<file path="src/rtl/axil_arb_pkg.sv">
// Shared types and constants for the AXI4-lite arbiter.
package axil_arb_pkg;

  typedef enum logic [1:0] {
    WR_IDLE = 2'd0,
    WR_REQ  = 2'd1,
    WR_RESP = 2'd2
  } wr_state_t;

  typedef enum logic [1:0] {
    RD_IDLE = 2'd0,
    RD_REQ  = 2'd1,
    RD_RESP = 2'd2
  } rd_state_t;

  localparam logic [1:0] AXIL_RESP_OKAY   = 2'b00;
  localparam logic [1:0] AXIL_RESP_SLVERR = 2'b10;

  function automatic int unsigned grant_width(input int unsigned n);
    return (n > 1) ? $clog2(n) : 1;
  endfunction

endpackage

</file>
<file path="src/rtl/axil_rr_arbiter.sv">
// Combinational round-robin arbiter; define AXIL_ARB_FIXED_PRIO_EN for
// fixed lowest-index-wins priority (pointer then ignored).
module axil_rr_arbiter
  import axil_arb_pkg::*;
#(
  parameter int unsigned S_COUNT = 2,
  parameter int unsigned GW      = grant_width(S_COUNT)
) (
  input  logic [S_COUNT-1:0] req_i,
  input  logic [GW-1:0]      ptr_i,
  output logic [GW-1:0]      grant_o,
  output logic               grant_valid_o
);

`ifdef AXIL_ARB_FIXED_PRIO_EN
  logic unused_ptr;
  assign unused_ptr = ^ptr_i;

  always_comb begin
    grant_o       = '0;
    grant_valid_o = 1'b0;
    for (int unsigned k = 0; k < S_COUNT; k++) begin
      if (!grant_valid_o && req_i[k]) begin
        grant_valid_o = 1'b1;
        grant_o       = GW'(k);
      end
    end
  end
`else
  logic [2*S_COUNT-1:0] req_dbl;
  logic [S_COUNT-1:0]   req_rot;
  int unsigned          idx;

  assign req_dbl = {req_i, req_i};
  assign req_rot = S_COUNT'(req_dbl >> ptr_i);

  // Search upward from the pointer; req_rot[k] is port (ptr + k) mod S_COUNT.
  always_comb begin
    grant_o       = '0;
    grant_valid_o = 1'b0;
    idx           = 0;
    for (int unsigned k = 0; k < S_COUNT; k++) begin
      idx = 32'(ptr_i) + k;
      if (idx >= S_COUNT) idx = idx - S_COUNT;
      if (!grant_valid_o && req_rot[k]) begin
        grant_valid_o = 1'b1;
        grant_o       = GW'(idx);
      end
    end
  end
`endif

endmodule

</file>
<file path="src/rtl/axil_arbiter.sv">
// Shares one AXI4-lite master among S_COUNT requesters, one outstanding
// write and one outstanding read. Macro: AXIL_ARB_FIXED_PRIO_EN.
module axil_arbiter
  import axil_arb_pkg::*;
#(
  parameter int unsigned S_COUNT    = 2,
  parameter int unsigned DATA_WIDTH = 32,
  parameter int unsigned ADDR_WIDTH = 32,
  parameter int unsigned STRB_WIDTH = DATA_WIDTH / 8
) (
  input  logic                             clk,
  input  logic                             rst,
  input  logic [S_COUNT*ADDR_WIDTH-1:0]    s_axil_awaddr,
  input  logic [S_COUNT*3-1:0]             s_axil_awprot,
  input  logic [S_COUNT-1:0]               s_axil_awvalid,
  output logic [S_COUNT-1:0]               s_axil_awready,
  input  logic [S_COUNT*DATA_WIDTH-1:0]    s_axil_wdata,
  input  logic [S_COUNT*STRB_WIDTH-1:0]    s_axil_wstrb,
  input  logic [S_COUNT-1:0]               s_axil_wvalid,
  output logic [S_COUNT-1:0]               s_axil_wready,
  output logic [S_COUNT*2-1:0]             s_axil_bresp,
  output logic [S_COUNT-1:0]               s_axil_bvalid,
  input  logic [S_COUNT-1:0]               s_axil_bready,
  input  logic [S_COUNT*ADDR_WIDTH-1:0]    s_axil_araddr,
  input  logic [S_COUNT*3-1:0]             s_axil_arprot,
  input  logic [S_COUNT-1:0]               s_axil_arvalid,
  output logic [S_COUNT-1:0]               s_axil_arready,
  output logic [S_COUNT*DATA_WIDTH-1:0]    s_axil_rdata,
  output logic [S_COUNT*2-1:0]             s_axil_rresp,
  output logic [S_COUNT-1:0]               s_axil_rvalid,
  input  logic [S_COUNT-1:0]               s_axil_rready,
  output logic [ADDR_WIDTH-1:0]            m_axil_awaddr,
  output logic [2:0]                       m_axil_awprot,
  output logic                             m_axil_awvalid,
  input  logic                             m_axil_awready,
  output logic [DATA_WIDTH-1:0]            m_axil_wdata,
  output logic [STRB_WIDTH-1:0]            m_axil_wstrb,
  output logic                             m_axil_wvalid,
  input  logic                             m_axil_wready,
  input  logic [1:0]                       m_axil_bresp,
  input  logic                             m_axil_bvalid,
  output logic                             m_axil_bready,
  output logic [ADDR_WIDTH-1:0]            m_axil_araddr,
  output logic [2:0]                       m_axil_arprot,
  output logic                             m_axil_arvalid,
  input  logic                             m_axil_arready,
  input  logic [DATA_WIDTH-1:0]            m_axil_rdata,
  input  logic [1:0]                       m_axil_rresp,
  input  logic                             m_axil_rvalid,
  output logic                             m_axil_rready,
  output logic                             wr_busy,
  output logic                             rd_busy,
  output logic [grant_width(S_COUNT)-1:0]  wr_grant,
  output logic [grant_width(S_COUNT)-1:0]  rd_grant
);

  localparam int unsigned GW = grant_width(S_COUNT);

  wr_state_t       wr_state_q, wr_state_d;
  rd_state_t       rd_state_q, rd_state_d;
  logic [GW-1:0]   wr_grant_q, wr_grant_d, rd_grant_q, rd_grant_d;
  logic [GW-1:0]   wr_ptr_q, wr_ptr_d, rd_ptr_q, rd_ptr_d;
  logic            aw_done_q, aw_done_d, w_done_q, w_done_d;
  logic            aw_all, w_all;
  logic [GW-1:0]   wr_arb_grant, rd_arb_grant;
  logic            wr_arb_valid, rd_arb_valid;

  logic [ADDR_WIDTH-1:0] awaddr_a [S_COUNT];
  logic [2:0]            awprot_a [S_COUNT];
  logic [DATA_WIDTH-1:0] wdata_a  [S_COUNT];
  logic [STRB_WIDTH-1:0] wstrb_a  [S_COUNT];
  logic [ADDR_WIDTH-1:0] araddr_a [S_COUNT];
  logic [2:0]            arprot_a [S_COUNT];
  logic [1:0]            bresp_a  [S_COUNT];
  logic [DATA_WIDTH-1:0] rdata_a  [S_COUNT];
  logic [1:0]            rresp_a  [S_COUNT];

  // Per-port views of the flattened upstream buses.
  for (genvar i = 0; i < S_COUNT; i++) begin : g_port
    assign awaddr_a[i] = s_axil_awaddr[i*ADDR_WIDTH +: ADDR_WIDTH];
    assign awprot_a[i] = s_axil_awprot[i*3 +: 3];
    assign wdata_a[i]  = s_axil_wdata[i*DATA_WIDTH +: DATA_WIDTH];
    assign wstrb_a[i]  = s_axil_wstrb[i*STRB_WIDTH +: STRB_WIDTH];
    assign araddr_a[i] = s_axil_araddr[i*ADDR_WIDTH +: ADDR_WIDTH];
    assign arprot_a[i] = s_axil_arprot[i*3 +: 3];
    assign s_axil_bresp[i*2 +: 2]                 = bresp_a[i];
    assign s_axil_rdata[i*DATA_WIDTH +: DATA_WIDTH] = rdata_a[i];
    assign s_axil_rresp[i*2 +: 2]                 = rresp_a[i];
  end

  axil_rr_arbiter #(.S_COUNT(S_COUNT), .GW(GW)) u_wr_arb (
    .req_i         (s_axil_awvalid),
    .ptr_i         (wr_ptr_q),
    .grant_o       (wr_arb_grant),
    .grant_valid_o (wr_arb_valid)
  );

  axil_rr_arbiter #(.S_COUNT(S_COUNT), .GW(GW)) u_rd_arb (
    .req_i         (s_axil_arvalid),
    .ptr_i         (rd_ptr_q),
    .grant_o       (rd_arb_grant),
    .grant_valid_o (rd_arb_valid)
  );

  function automatic logic [GW-1:0] next_idx(input logic [GW-1:0] g);
`ifdef AXIL_ARB_FIXED_PRIO_EN
    return GW'(0) & g;
`else
    int unsigned n;
    n = 32'(g) + 1;
    if (n >= S_COUNT) n = 0;
    return GW'(n);
`endif
  endfunction

  // Payloads follow the frozen grant; only valids/readies are gated by state.
  assign m_axil_awaddr = awaddr_a[wr_grant_q];
  assign m_axil_awprot = awprot_a[wr_grant_q];
  assign m_axil_wdata  = wdata_a[wr_grant_q];
  assign m_axil_wstrb  = wstrb_a[wr_grant_q];
  assign m_axil_araddr = araddr_a[rd_grant_q];
  assign m_axil_arprot = arprot_a[rd_grant_q];

  assign wr_busy  = (wr_state_q != WR_IDLE);
  assign rd_busy  = (rd_state_q != RD_IDLE);
  assign wr_grant = wr_grant_q;
  assign rd_grant = rd_grant_q;

  always_ff @(posedge clk or posedge rst) begin
    if (rst) begin
      wr_state_q <= WR_IDLE;
      rd_state_q <= RD_IDLE;
      wr_grant_q <= '0;
      rd_grant_q <= '0;
      wr_ptr_q   <= '0;
      rd_ptr_q   <= '0;
      aw_done_q  <= 1'b0;
      w_done_q   <= 1'b0;
    end else begin
      wr_state_q <= wr_state_d;
      rd_state_q <= rd_state_d;
      wr_grant_q <= wr_grant_d;
      rd_grant_q <= rd_grant_d;
      wr_ptr_q   <= wr_ptr_d;
      rd_ptr_q   <= rd_ptr_d;
      aw_done_q  <= aw_done_d;
      w_done_q   <= w_done_d;
    end
  end

  // Write path: AW and W may complete in either order; B only in WR_RESP.
  always_comb begin
    wr_state_d     = wr_state_q;
    wr_grant_d     = wr_grant_q;
    wr_ptr_d       = wr_ptr_q;
    aw_done_d      = aw_done_q;
    w_done_d       = w_done_q;
    aw_all         = 1'b0;
    w_all          = 1'b0;
    m_axil_awvalid = 1'b0;
    m_axil_wvalid  = 1'b0;
    m_axil_bready  = 1'b0;
    s_axil_awready = '0;
    s_axil_wready  = '0;
    s_axil_bvalid  = '0;
    for (int unsigned i = 0; i < S_COUNT; i++) bresp_a[i] = AXIL_RESP_OKAY;
    case (wr_state_q)
      WR_IDLE: begin
        if (wr_arb_valid) begin
          wr_grant_d = wr_arb_grant;
          wr_state_d = WR_REQ;
        end
      end
      WR_REQ: begin
        m_axil_awvalid             = s_axil_awvalid[wr_grant_q] & ~aw_done_q;
        s_axil_awready[wr_grant_q] = m_axil_awready & ~aw_done_q;
        m_axil_wvalid              = s_axil_wvalid[wr_grant_q] & ~w_done_q;
        s_axil_wready[wr_grant_q]  = m_axil_wready & ~w_done_q;
        aw_all = aw_done_q | (m_axil_awvalid & m_axil_awready);
        w_all  = w_done_q | (m_axil_wvalid & m_axil_wready);
        if (aw_all && w_all) begin
          wr_state_d = WR_RESP;
          aw_done_d  = 1'b0;
          w_done_d   = 1'b0;
        end else begin
          aw_done_d = aw_all;
          w_done_d  = w_all;
        end
      end
      WR_RESP: begin
        s_axil_bvalid[wr_grant_q] = m_axil_bvalid;
        bresp_a[wr_grant_q]       = m_axil_bresp;
        m_axil_bready             = s_axil_bready[wr_grant_q];
        if (m_axil_bvalid && s_axil_bready[wr_grant_q]) begin
          wr_state_d = WR_IDLE;
          wr_ptr_d   = next_idx(wr_grant_q);
        end
      end
      default: wr_state_d = WR_IDLE;
    endcase
  end

  // Read path: independent of the write path.
  always_comb begin
    rd_state_d     = rd_state_q;
    rd_grant_d     = rd_grant_q;
    rd_ptr_d       = rd_ptr_q;
    m_axil_arvalid = 1'b0;
    m_axil_rready  = 1'b0;
    s_axil_arready = '0;
    s_axil_rvalid  = '0;
    for (int unsigned i = 0; i < S_COUNT; i++) begin
      rdata_a[i] = '0;
      rresp_a[i] = AXIL_RESP_OKAY;
    end
    case (rd_state_q)
      RD_IDLE: begin
        if (rd_arb_valid) begin
          rd_grant_d = rd_arb_grant;
          rd_state_d = RD_REQ;
        end
      end
      RD_REQ: begin
        m_axil_arvalid             = s_axil_arvalid[rd_grant_q];
        s_axil_arready[rd_grant_q] = m_axil_arready;
        if (m_axil_arvalid && m_axil_arready) rd_state_d = RD_RESP;
      end
      RD_RESP: begin
        s_axil_rvalid[rd_grant_q] = m_axil_rvalid;
        rdata_a[rd_grant_q]       = m_axil_rdata;
        rresp_a[rd_grant_q]       = m_axil_rresp;
        m_axil_rready             = s_axil_rready[rd_grant_q];
        if (m_axil_rvalid && s_axil_rready[rd_grant_q]) begin
          rd_state_d = RD_IDLE;
          rd_ptr_d   = next_idx(rd_grant_q);
        end
      end
      default: rd_state_d = RD_IDLE;
    endcase
  end

endmodule
</file>
<file path="config.mk">
export PLATFORM = ihp-sg13g2
export DESIGN_NAME = axil_arbiter
export DESIGN_NICKNAME = d
export VERILOG_FILES = /design/src/rtl/axil_arb_pkg.sv /design/src/rtl/axil_rr_arbiter.sv /design/src/rtl/axil_arbiter.sv
export SDC_FILE = /design/constraint.sdc
export NUM_CORES = 1
export LEC_CHECK = 0
export ABC_CLOCK_PERIOD_IN_PS = 900
export BUFFER_PORTS_ARGS = -buffer_cell sg13g2_buf_2
export CAP_MARGIN = 25
export CORE_MARGIN = 20
export CORE_UTILIZATION = 25
export DETAILED_ROUTE_END_ITERATION = 10
export GPL_ROUTABILITY_DRIVEN = 0
export PLACE_DENSITY = 0.74
export SYNTH_ARGS = -nofsm -noshare
export SYNTH_HDL_FRONTEND = slang
export SYNTH_HIERARCHICAL = 1
export SYNTH_SLANG_ARGS = --single-unit
</file>
<file path="constraint.sdc">
create_clock -name clk -period 0.9 [get_ports clk]
set_input_delay 0.18 -clock clk [delete_from_list [all_inputs] [get_ports clk]]
set_output_delay 0.18 -clock clk [all_outputs]
set_load 0.02 [all_outputs]
</file>
==> results of run 1 <==
[registers in the layout, indices dropped and copies added, names as in the netlist]
| register | flops |
|---|---|
| w_done_q | 1 |
| wr_state_q | 2 |
| rd_state_q | 2 |
| wr_grant | 1 |
| aw_done_q | 1 |
| wr_ptr_q | 1 |
| rd_ptr_q | 1 |
| rd_grant | 1 |
[routing by layer]
metal   share of wire, %  GRT usage, %
Metal5                 0             0
Metal4               2.9         0.358
Metal3                39          18.5
Metal2                58          33.5
[power groups by stage]
stage | Combinational (mW) | Sequential (mW) | Clock, mW
after floorplan | 4.62 | 0.947 | 0
after global placement | 7.21 | 0.966 | 0
after detailed placement | 7.25 | 0.971 | 0
after CTS | 9.55 | 0.999 | 0.242
after global routing | 11.3 | 1.03 | 0.255
final | 10.9 | 1.01 | 0.237
[metrics by stage]
step / cell area [sq um] / setup WS (ns)
6_report: 12100 / -0.277
5_1_grt: 12100 / -0.326
4_1_cts: 11300 / -0.263
3_5_place_dp: 8950 / -0.248
3_3_place_gp: 8940 / -0.0582
2_1_floorplan: 4690 / -0.0517
[final timing paths]
path,endpoint,cells past startpoint,start,slack (ns)
max in group asynchronous,wr_ptr_q,3,rst,0.41
hold reg to reg,rd_ptr_q,2,rd_ptr_q,0.31
min in group asynchronous,rd_state_q[0],2,rst,0.31
setup reg to reg,wr_state_q[1],6,wr_grant,-0.11
setup / recovery,s_axil_rdata[40],5,rd_state_q[1],-0.28
hold / removal,rd_ptr_q,3,s_axil_rready[0],0.19
[worst max-delay path, stage by stage, from the launching register on]
cell and delay (ns):
sg13g2_dfrbpq_1 0.19, sg13g2_nor2b_2 0.12, sg13g2_and2_2 0.20, sg13g2_buf_8 0.12, sg13g2_and2_2 0.12, sg13g2_buf_8 0.08
[synth_stat cells (all sizes together)]
cell	instances	area share (%)
nand2b	6	1.2
mux2	114	46
nand2	9	1.5
a21oi	8	1.7
a22oi	1	0.24
and2	78	16
buf	26	14
nand3	4	0.81
inv	10	1.2
nand3b	1	0.28
o21ai	3	0.61
nor4	1	0.24
nor3	7	1.6
or2	4	0.81
and3	2	0.57
dfrbpq	10	11
nor2b	4	0.89
nor2	9	1.5
[cell type report]
cell class	count	area [sq um]	area share, %
repair buffers	534	7870	65.2
multi-input cells	251	3600	29.8
flip-flops and latches	10	499	4.13
inverters	10	56.2	0.466
clock buffers	4	50.8	0.421
[kinds of logic after synthesis]
family	count (synthesis)
AND/OR/NAND/NOR	125
multiplexers	114
buffers and inverters	36
AO/OA/AOI/OAI	12
flip-flops	10
[timing repair]
item,CTS,global route
setup endpoints to repair,195,203
resized for setup,178,65
setup buffers,18,12
endpoints found under the hold margin,0,0
pin swaps,23,10
==> results by group, run 1 <==
Clocking
  • Clock Root Buffer: sg13g2_buf_4
  • TritonCTS clock tree: done
  • Clock Tree Buf Depth: 2
  • Clk sinks: 10
  • Inserted Clock Buffers: 3
  • H-tree Lvls: 1
  • Clock latency on the worst-skew pair: 0.17 ns
  • Worst-path clk slew: 0.05 ns
  • Number of hold buffers added after CTS: 0

Global route
  • Number of antenna violations at the first check in global routing: 0
  • Global routing usage summed across all routing layers: 12.6%
  • Largest net degree at the start of global routing: 9
  • Global route total overflow: 0
  • Wire length of the first global-routing pass: 40.6 mm
  • Number of global-route vias before repair: 4308

Route
  • DRC Markers: 0
  • Number of iterations in the first detailed-routing pass: 4
  • Sum of Metal3 wire segment lengths after detailed routing: 12.3 mm
  • Overall routed net length: 31.5 mm
  • Sum of Metal4 wire segment lengths after detailed routing: 899 microns
  • Via density per instance: 5.21
  • Initial drt markers: 246
  • Number of routed nets with antenna violations: 0
  • Metal2 Wirelength: 18.3 mm
  • Drt wl/cell: 38.9 microns
  • Via count: 4212

Synthesis
  • Main combinational cell family by area after synthesis: multiplexers
  • Register bit total from synthesis: 10
  • Area of the mapped netlist: 4460 sq um
  • Sequential fraction of the synthesis area: 11.0%
  • Number of instances in the synthesized netlist: 297
  • Multiplexer fraction of the synthesized cell area: 46.4%
  • Compound-Gate Fraction of Synth Area: 2.60%
  • Simple-gate share of the synthesized area: 25.3%
  • Synthesized netlist net count: 562
  • Post-synthesis area per instance: 15.0 sq um
  • Post-synthesis xor/xnor area fraction: 0%
  • Distinct cell type count of the synthesized netlist: 26
  • Syn. warnings: 5

Timing
  • Final number of hold-violating endpoints: 0
  • Final Max Slew Viols: 0
  • Max-fanout violation count: 0
  • Clock period minus worst slack: 1.18 ns
  • Final Worst Setup Slack: -0.277 ns
  • Post-Route Setup TNS: -38.32 ns
  • Worst-margin pin slew: 0.143 ns
  • Setup violators final: 200
  • Max frequency: 850 MHz
  • Unrepaired setup endpoints after global routing: yes
  • Fin crit share: 131%
  • Skew final: 0.00647 ns
  • Post-route worst hold slack: 0.193 ns
  • Slew Limit Headroom: 94.3%

Cells and area
  • Number of antenna cells inserted: 0
  • # fillers: 755
  • Final cell count without fillers: 809
  • Proportion of layout cells with a drive suffix above 1: 79.0%
  • Fin nets: 1075
  • Post-route core utilization: 70.7%
  • Most frequent cells in the layout: sg13g2_buf_2 (326), sg13g2_buf_8 (155), sg13g2_mux2_1 (81), sg13g2_and2_2 (66), sg13g2_mux2_2 (33)
  • Leading cell type in the layout, fill and taps excluded: sg13g2_buf_2
  • Syn-to-layout area delta: 171%

Die
  • Tap Cells: 0
  • Number of ports placed on the die boundary: 462
  • Std-Cell Core Area: 17100 sq um
  • Starting Density: 26.1%
  • # rows: 34
  • Vert. Die Dim: 174 microns
  • Die boundary width: 174 microns
  • Die area: 30100 sq um

Power and ir drop
  • Worst voltage drop across the vdd grid: 30900 uV
  • P_int: 7.77 mW
  • Sequential fraction of design power: 8.4%
  • Comb pwr share: 89.7%
  • Switching power: 4.34 mW
  • P_leak: 513 nW
  • Power per cell area: 1000 nW/um^2
  • Clock group share of total power: 2.0%
  • Power consumption: 12.1 mW
  • Switching share of power: 35.9%

Run
  • Max-Cap Viols: 0

Critical path
  • Element type at the critical path end: primary output
  • Maximum fanout along the worst path: 8
  • Critical path arrival: 1.00 ns
  • Worst EP required: 0.72 ns
  • Crit Path Class: reg -> out
  • Critical path startpoint category: flop

Outcome
  • Violated checks: negative setup slack
  • Result of the run: finished with violations

Placement
  • Inst Count DP: 785
  • Total of buffers placed on input and output ports: 461
  • Detail Placement HPWL: 25.0 mm

Hold path
  • Worst min-delay path class: in -> reg
Power figures use the tool's default switching activity.
==> run 2, diff against run 1 <==
==> constraint.sdc (replaced) <==
create_clock -name clk -period 0.9 [get_ports clk]
set_input_delay 0.045 -clock clk [delete_from_list [all_inputs] [get_ports clk]]
set_output_delay 0.045 -clock clk [all_outputs]
set_load 0.02 [all_outputs]
==> run 2 against run 1 <==
  * The run still ends with negative setup slack unresolved
  * Sequential cell count stayed put
  * Cell count is 1.7% lower
  * Cell area is 9.8% lower
  * Count of clock-buffer cells in the layout is 1 lower
  * Register-to-register slack better by 0.08 ns
  * First-iteration DRC count is 1.6% higher
  * Core utilization is 7.0 points lower
  * Setup slack better by 0.14 ns
  * Non-clock buffer count is 13 lower
  * Via count is 0.69% lower
  * Critical path type unchanged
  * Critical endpoint is now s_axil_rdata[24]
  * Largest cell class unchanged
  * Highest routed layer unchanged
==> results by group, run 2 (same netlist as run 1, synthesis figures left out) <==
Power and ir drop
  • Power consumption: 11.6 mW
  • P_leak: 548 nW
  • Worst voltage drop across the vdd grid: 14500 uV
  • Power per cell area: 1060 nW/um^2

Die
  • Tap Cells: 0
  • Number of ports placed on the die boundary: 462
  • Vert. Die Dim: 174 microns
  • Starting Density: 26.1%
  • Std-Cell Core Area: 17100 sq um
  • # rows: 34
  • Die boundary width: 174 microns
  • Die area: 30100 sq um

Timing
  • Final Worst Setup Slack: -0.138 ns
  • Max frequency: 963 MHz
  • Final Max Slew Viols: 0
  • Final number of hold-violating endpoints: 0
  • Worst-margin pin slew: 0.148 ns
  • Setup violators final: 152
  • Unrepaired setup endpoints after global routing: yes
  • Clock period minus worst slack: 1.04 ns
  • Slew Limit Headroom: 94.1%
  • Skew final: 0.000209 ns
  • Fin crit share: 115%
  • Max-fanout violation count: 0

Critical path
  • Highest-delay cell along the critical path: sg13g2_dfrbpq_1
  • Element type at the critical path end: primary output
  • Maximum fanout along the worst path: 8
  • Critical path startpoint category: flop
  • Crit Path Class: reg -> out
  • Critical path arrival: 0.99 ns
  • Critical Path, Cell by Cell: nor2b_2, and2_2, buf_8, buf_16, and2_1, buf_2
  • Worst EP required: 0.85 ns
  • Largest stage delay, worst path: 0.19 ns

Route
  • Overall routed net length: 30.1 mm
  • Number of routed nets with antenna violations: 0
  • Metal2 Wirelength: 14.6 mm
  • Sum of Metal3 wire segment lengths after detailed routing: 14.6 mm
  • Sum of Metal4 wire segment lengths after detailed routing: 858 microns
  • Via count: 4183
  • DRC Markers: 0
  • Initial drt markers: 250
  • Number of iterations in the first detailed-routing pass: 4
  • Via density per instance: 5.26
  • Drt wl/cell: 37.8 microns

Clocking
  • Inserted Clock Buffers: 3
  • Worst-path clk slew: 0.04 ns
  • Clock Tree Buf Depth: 2
  • Clock latency on the worst-skew pair: 0.17 ns
  • Number of hold buffers added after CTS: 0
  • TritonCTS clock tree: done
  • Clock Root Buffer: sg13g2_buf_4
  • Clk sinks: 10
  • H-tree Lvls: 1

Global route
  • Number of global-route vias before repair: 3988
  • Largest net degree at the start of global routing: 9
  • Wire length of the first global-routing pass: 37.1 mm
  • Global routing usage summed across all routing layers: 11.6%
  • Number of antenna violations at the first check in global routing: 0
  • Global route total overflow: 0

Cells and area
  • Post-route core utilization: 63.7%
  • Biggest regs: rd_state_q x2, wr_state_q x2
  • Leading cell type in the layout, fill and taps excluded: sg13g2_buf_2
  • Fin nets: 1062
  • Final cell count without fillers: 795
  • Syn-to-layout area delta: 144%
  • Proportion of layout cells with a drive suffix above 1: 69.3%
  • Most frequent cells in the layout: sg13g2_buf_2 (394), sg13g2_mux2_1 (107), sg13g2_buf_8 (79), sg13g2_and2_1 (70), sg13g2_buf_16 (27)
  • # fillers: 804
  • Number of antenna cells inserted: 0

Outcome
  • Violated checks: negative setup slack
  • Result of the run: finished with violations

Run
  • Max-Cap Viols: 0

Placement
  • Total of buffers placed on input and output ports: 461
  • Inst Count DP: 777
  • Detail Placement HPWL: 23.9 mm

Hold path
  • Worst min-delay path class: in -> reg
## run 2: worst paths after layout
| check | startpoint | to | slack (ns) | cells past startpoint |
|---|---|---|---|---|
| min in group asynchronous | rst | rd_grant | 0.18 | 2 |
| max in group asynchronous | rst | wr_ptr_q | 0.54 | 3 |
| max reg2reg | wr_grant | wr_state_q[1] | -0.03 | 6 |
| min | s_axil_rready[0] | rd_ptr_q | 0.07 | 3 |
| max | rd_state_q[1] | s_axil_rdata[24] | -0.14 | 6 |
| min reg2reg | rd_ptr_q | rd_ptr_q | 0.30 | 2 |
## run 2: routing by layer
metal | vias to the layer above | track usage [%] | share of wire [%]
Metal1 | 2013 | - | -
Metal2 | 2017 | 26.6 | 49
Metal3 | 153 | 20.1 | 49
Metal4 | 0 | 0.149 | 2.9
Metal5 | - | 0 | 0
## run 2: final cells by class
cell class	count	area, sq um	area share (%)
repair buffers	521	6860	63.0
multi-input cells	251	3430	31.5
flip-flops and latches	10	497	4.57
inverters	10	56.2	0.517
clock buffers	3	43.5	0.400
## run 2: through the flow
step	TNS, ns	setup slack, ns	instance area (sq um)	hold WS, ns
after floorplan	0	0.00119	4470	0.153
after global placement	0	0.0366	8630	0.238
after detailed placement	0	0.0196	8630	0.238
after CTS	-11.86	-0.138	9830	0.0584
after global routing	-18.77	-0.192	10900	0.0639
final	-10.66	-0.138	10900	0.0661
## run 2: where the power goes
group | switching, mW | internal, mW
Combinational | 3.99 | 6.38
Sequential | 0.131 | 0.856
Clock | 0.0972 | 0.122
Total | 4.21 | 7.36
## run 2: what timing repair did
item	CTS	global route
resized for setup	93	97
gates cloned	0	0
setup buffers	8	7
setup endpoints to repair	182	196
pin swaps	22	15
## run 2: critical path: cells and delay by family (launching register included)
family        cells  cell delay [ns]
buf+inv           3             0.27
flops             1             0.19
simple gates      3             0.37
==> run 3, diff against run 2 <==
- CTS_BUF_LIST: unset -> sg13g2_buf_8
==> run 3 against run 2 <==
  * The flow still finishes with violations (negative setup slack)
  * Cell area fell by 7.0%
  * Die area is the same
  * Sequential share of layout area is 0.33 points higher
  * Register-to-register slack about the same
  * Combinational power decreased by 13%
  * Clock skew hardly changed
  * First-iteration DRC count decreased by 27%
  * Core utilization is 4.5 points lower
  * Clock power increased by 60%
  * Wire length fell by 5.7%
  * Non-clock buffer count shrank 5
  * Largest cell class unchanged
  * Largest power group unchanged
==> results by group, run 3 (same netlist as run 1, synthesis figures left out) <==
Timing
  • Worst-margin pin slew: 0.140 ns
  • Max frequency: 1020 MHz
  • Fin crit share: 109%
  • Unrepaired setup endpoints after global routing: yes
  • Post-Route Setup TNS: -3.45 ns
  • Max-fanout violation count: 0
  • Clock period minus worst slack: 0.980 ns
  • Setup violators final: 77
  • Final Worst Setup Slack: -0.0804 ns
  • Skew final: 0.000519 ns
  • Final Max Slew Viols: 0
  • Slew Limit Headroom: 94.4%
  • Post-route worst hold slack: 0.115 ns
  • Final number of hold-violating endpoints: 0

Route
  • Drt wl/cell: 35.9 microns
  • DRC Markers: 0
  • Sum of Metal3 wire segment lengths after detailed routing: 14.3 mm
  • Via density per instance: 5.14
  • Sum of Metal4 wire segment lengths after detailed routing: 829 microns
  • Number of routed nets with antenna violations: 0
  • Initial drt markers: 182
  • Overall routed net length: 28.3 mm
  • Number of iterations in the first detailed-routing pass: 4
  • Via count: 4059
  • Metal2 Wirelength: 13.2 mm

Placement
  • Inst Count DP: 777
  • Pre-CTS worst setup slack: 0.0196 ns
  • Instance area at placement: 8630 sq um
  • Detail Placement HPWL: 23.9 mm
  • Total of buffers placed on input and output ports: 461

Cells and area
  • Number of antenna cells inserted: 0
  • Final instance area: 10100 sq um
  • Biggest regs: rd_state_q x2, wr_state_q x2
  • Post-route core utilization: 59.2%
  • Proportion of layout cells with a drive suffix above 1: 67.1%
  • Fin nets: 1057
  • Syn-to-layout area delta: 127%
  • Most frequent cells in the layout: sg13g2_buf_2 (424), sg13g2_mux2_1 (113), sg13g2_and2_1 (71), sg13g2_buf_8 (56), sg13g2_buf_16 (18)
  • Final cell count without fillers: 790
  • Leading cell type in the layout, fill and taps excluded: sg13g2_buf_2

Clocking
  • Clock Tree Buf Depth: 2
  • Number of hold buffers added after CTS: 0
  • Inserted Clock Buffers: 3
  • Clock Root Buffer: sg13g2_buf_8
  • TritonCTS clock tree: done
  • Worst-path clk slew: 0.03 ns
  • Clk sinks: 10
  • Clock latency on the worst-skew pair: 0.12 ns
  • H-tree Lvls: 1

Die
  • # rows: 34
  • Vert. Die Dim: 174 microns
  • Tap Cells: 0
  • Starting Density: 26.1%
  • Die area: 30100 sq um
  • Std-Cell Core Area: 17100 sq um
  • Number of ports placed on the die boundary: 462
  • Die boundary width: 174 microns

Global route
  • Metal3 layer usage reported by global route: 19.7%
  • Layer carrying the most global-route usage: Metal2
  • Number of global-route vias before repair: 3864
  • Metal2 track utilization from global routing: 24.1%
  • Largest net degree at the start of global routing: 9
  • Global route total overflow: 0
  • Global routing usage summed across all routing layers: 10.9%
  • Wire length of the first global-routing pass: 35.0 mm
  • Global routing Metal4 resource utilization: 0.0895%
  • Number of antenna violations at the first check in global routing: 0

Critical path
  • Reg-to-reg startpoint: wr_grant
  • Highest-delay cell along the critical path: sg13g2_dfrbpq_1
  • Cell family contributing the most delay on the critical path: simple AND/OR/NAND/NOR gates
  • Register-to-Register Path Depth: 6
  • R2R setup slack: -0.03 ns
  • Critical path arrival: 0.94 ns
  • Buffer and inverter count on the worst path: 2
  • Crit Path Class: reg -> out
  • Worst EP required: 0.85 ns
  • Endpoint of the worst-slack reg-to-reg timing path: wr_state_q[1]
  • Critical Path, Cell by Cell: nor2b_2, and2_2, buf_2, and2_1, buf_2
  • Maximum fanout along the worst path: 7
  • Element type at the critical path end: primary output
  • Most used cell along the critical path: sg13g2_buf_2
  • Largest stage delay, worst path: 0.18 ns
  • Critical path startpoint category: flop

Outcome
  • Result of the run: finished with violations
  • Violated checks: negative setup slack

Hold path
  • Launch point of the worst hold path: s_axil_rready[0]
  • Worst hold endpoint: rd_ptr_q
  • Worst min-delay path class: in -> reg
  • Hold path cells: 3

Power and ir drop
  • Worst voltage drop across the vdd grid: 22900 uV
  • Power consumption: 10.4 mW
  • P_leak: 562 nW
  • Power per cell area: 1030 nW/um^2

Run
  • Max-Cap Viols: 0
==> run 3: cell types whose count changed in the layout (fill, tap and decap cells not counted), sizes merged <==
cell,change
buf,-5
==> run 3: metal layers <==
metal / up-vias / part of all wire, %
Metal1: 2004 / -
Metal2: 1926 / 47
Metal3: 127 / 50
Metal4: 2 / 2.9
Metal5: - / 0.025
==> run 3: worst max path at each step <==
stage / start / end / slack [ns] / cells past startpoint
finish: rd_state_q[1] / s_axil_rdata[33] / -0.08 / 5
global route: rd_state_q[1] / s_axil_rdata[34] / -0.14 / 5
CTS: rd_state_q[1] / s_axil_rdata[18] / -0.09 / 6
detailed placement: rd_state_q[1] / s_axil_rdata[2] / 0.02 / 5
global placement: rd_state_q[1] / s_axil_rdata[8] / 0.04 / 5
floorplan: wr_grant / wr_state_q[1] / 0.001 / 5
==> run 3: area by class of cell <==
cell class | instances | area [sq um]
timing repair buffer | 516 | 6120
multi-input combinational | 251 | 3390
clock buffer | 3 | 70.8
sequential | 10 | 495
inverter | 10 | 54.4
fill | 897 | 6960
==> run 3: tightest hold or removal path: stages <==
cell            delay, ns
sg13g2_buf_2         0.07
sg13g2_nand3_1       0.04
sg13g2_a21oi_1       0.05
==> run 3: where the power goes <==
group | total [mW] | switching, mW | internal (mW)
Clock | 0.353 | 0.108 | 0.245
Sequential | 0.977 | 0.122 | 0.854
Combinational | 9.08 | 3.73 | 5.35
==> run 3: repair_timing <==
action | in CTS | in global routing
gates resized for setup | 60 | 65
setup endpoints to repair | 159 | 159
pin swaps | 18 | 13
setup buffers | 5 | 5
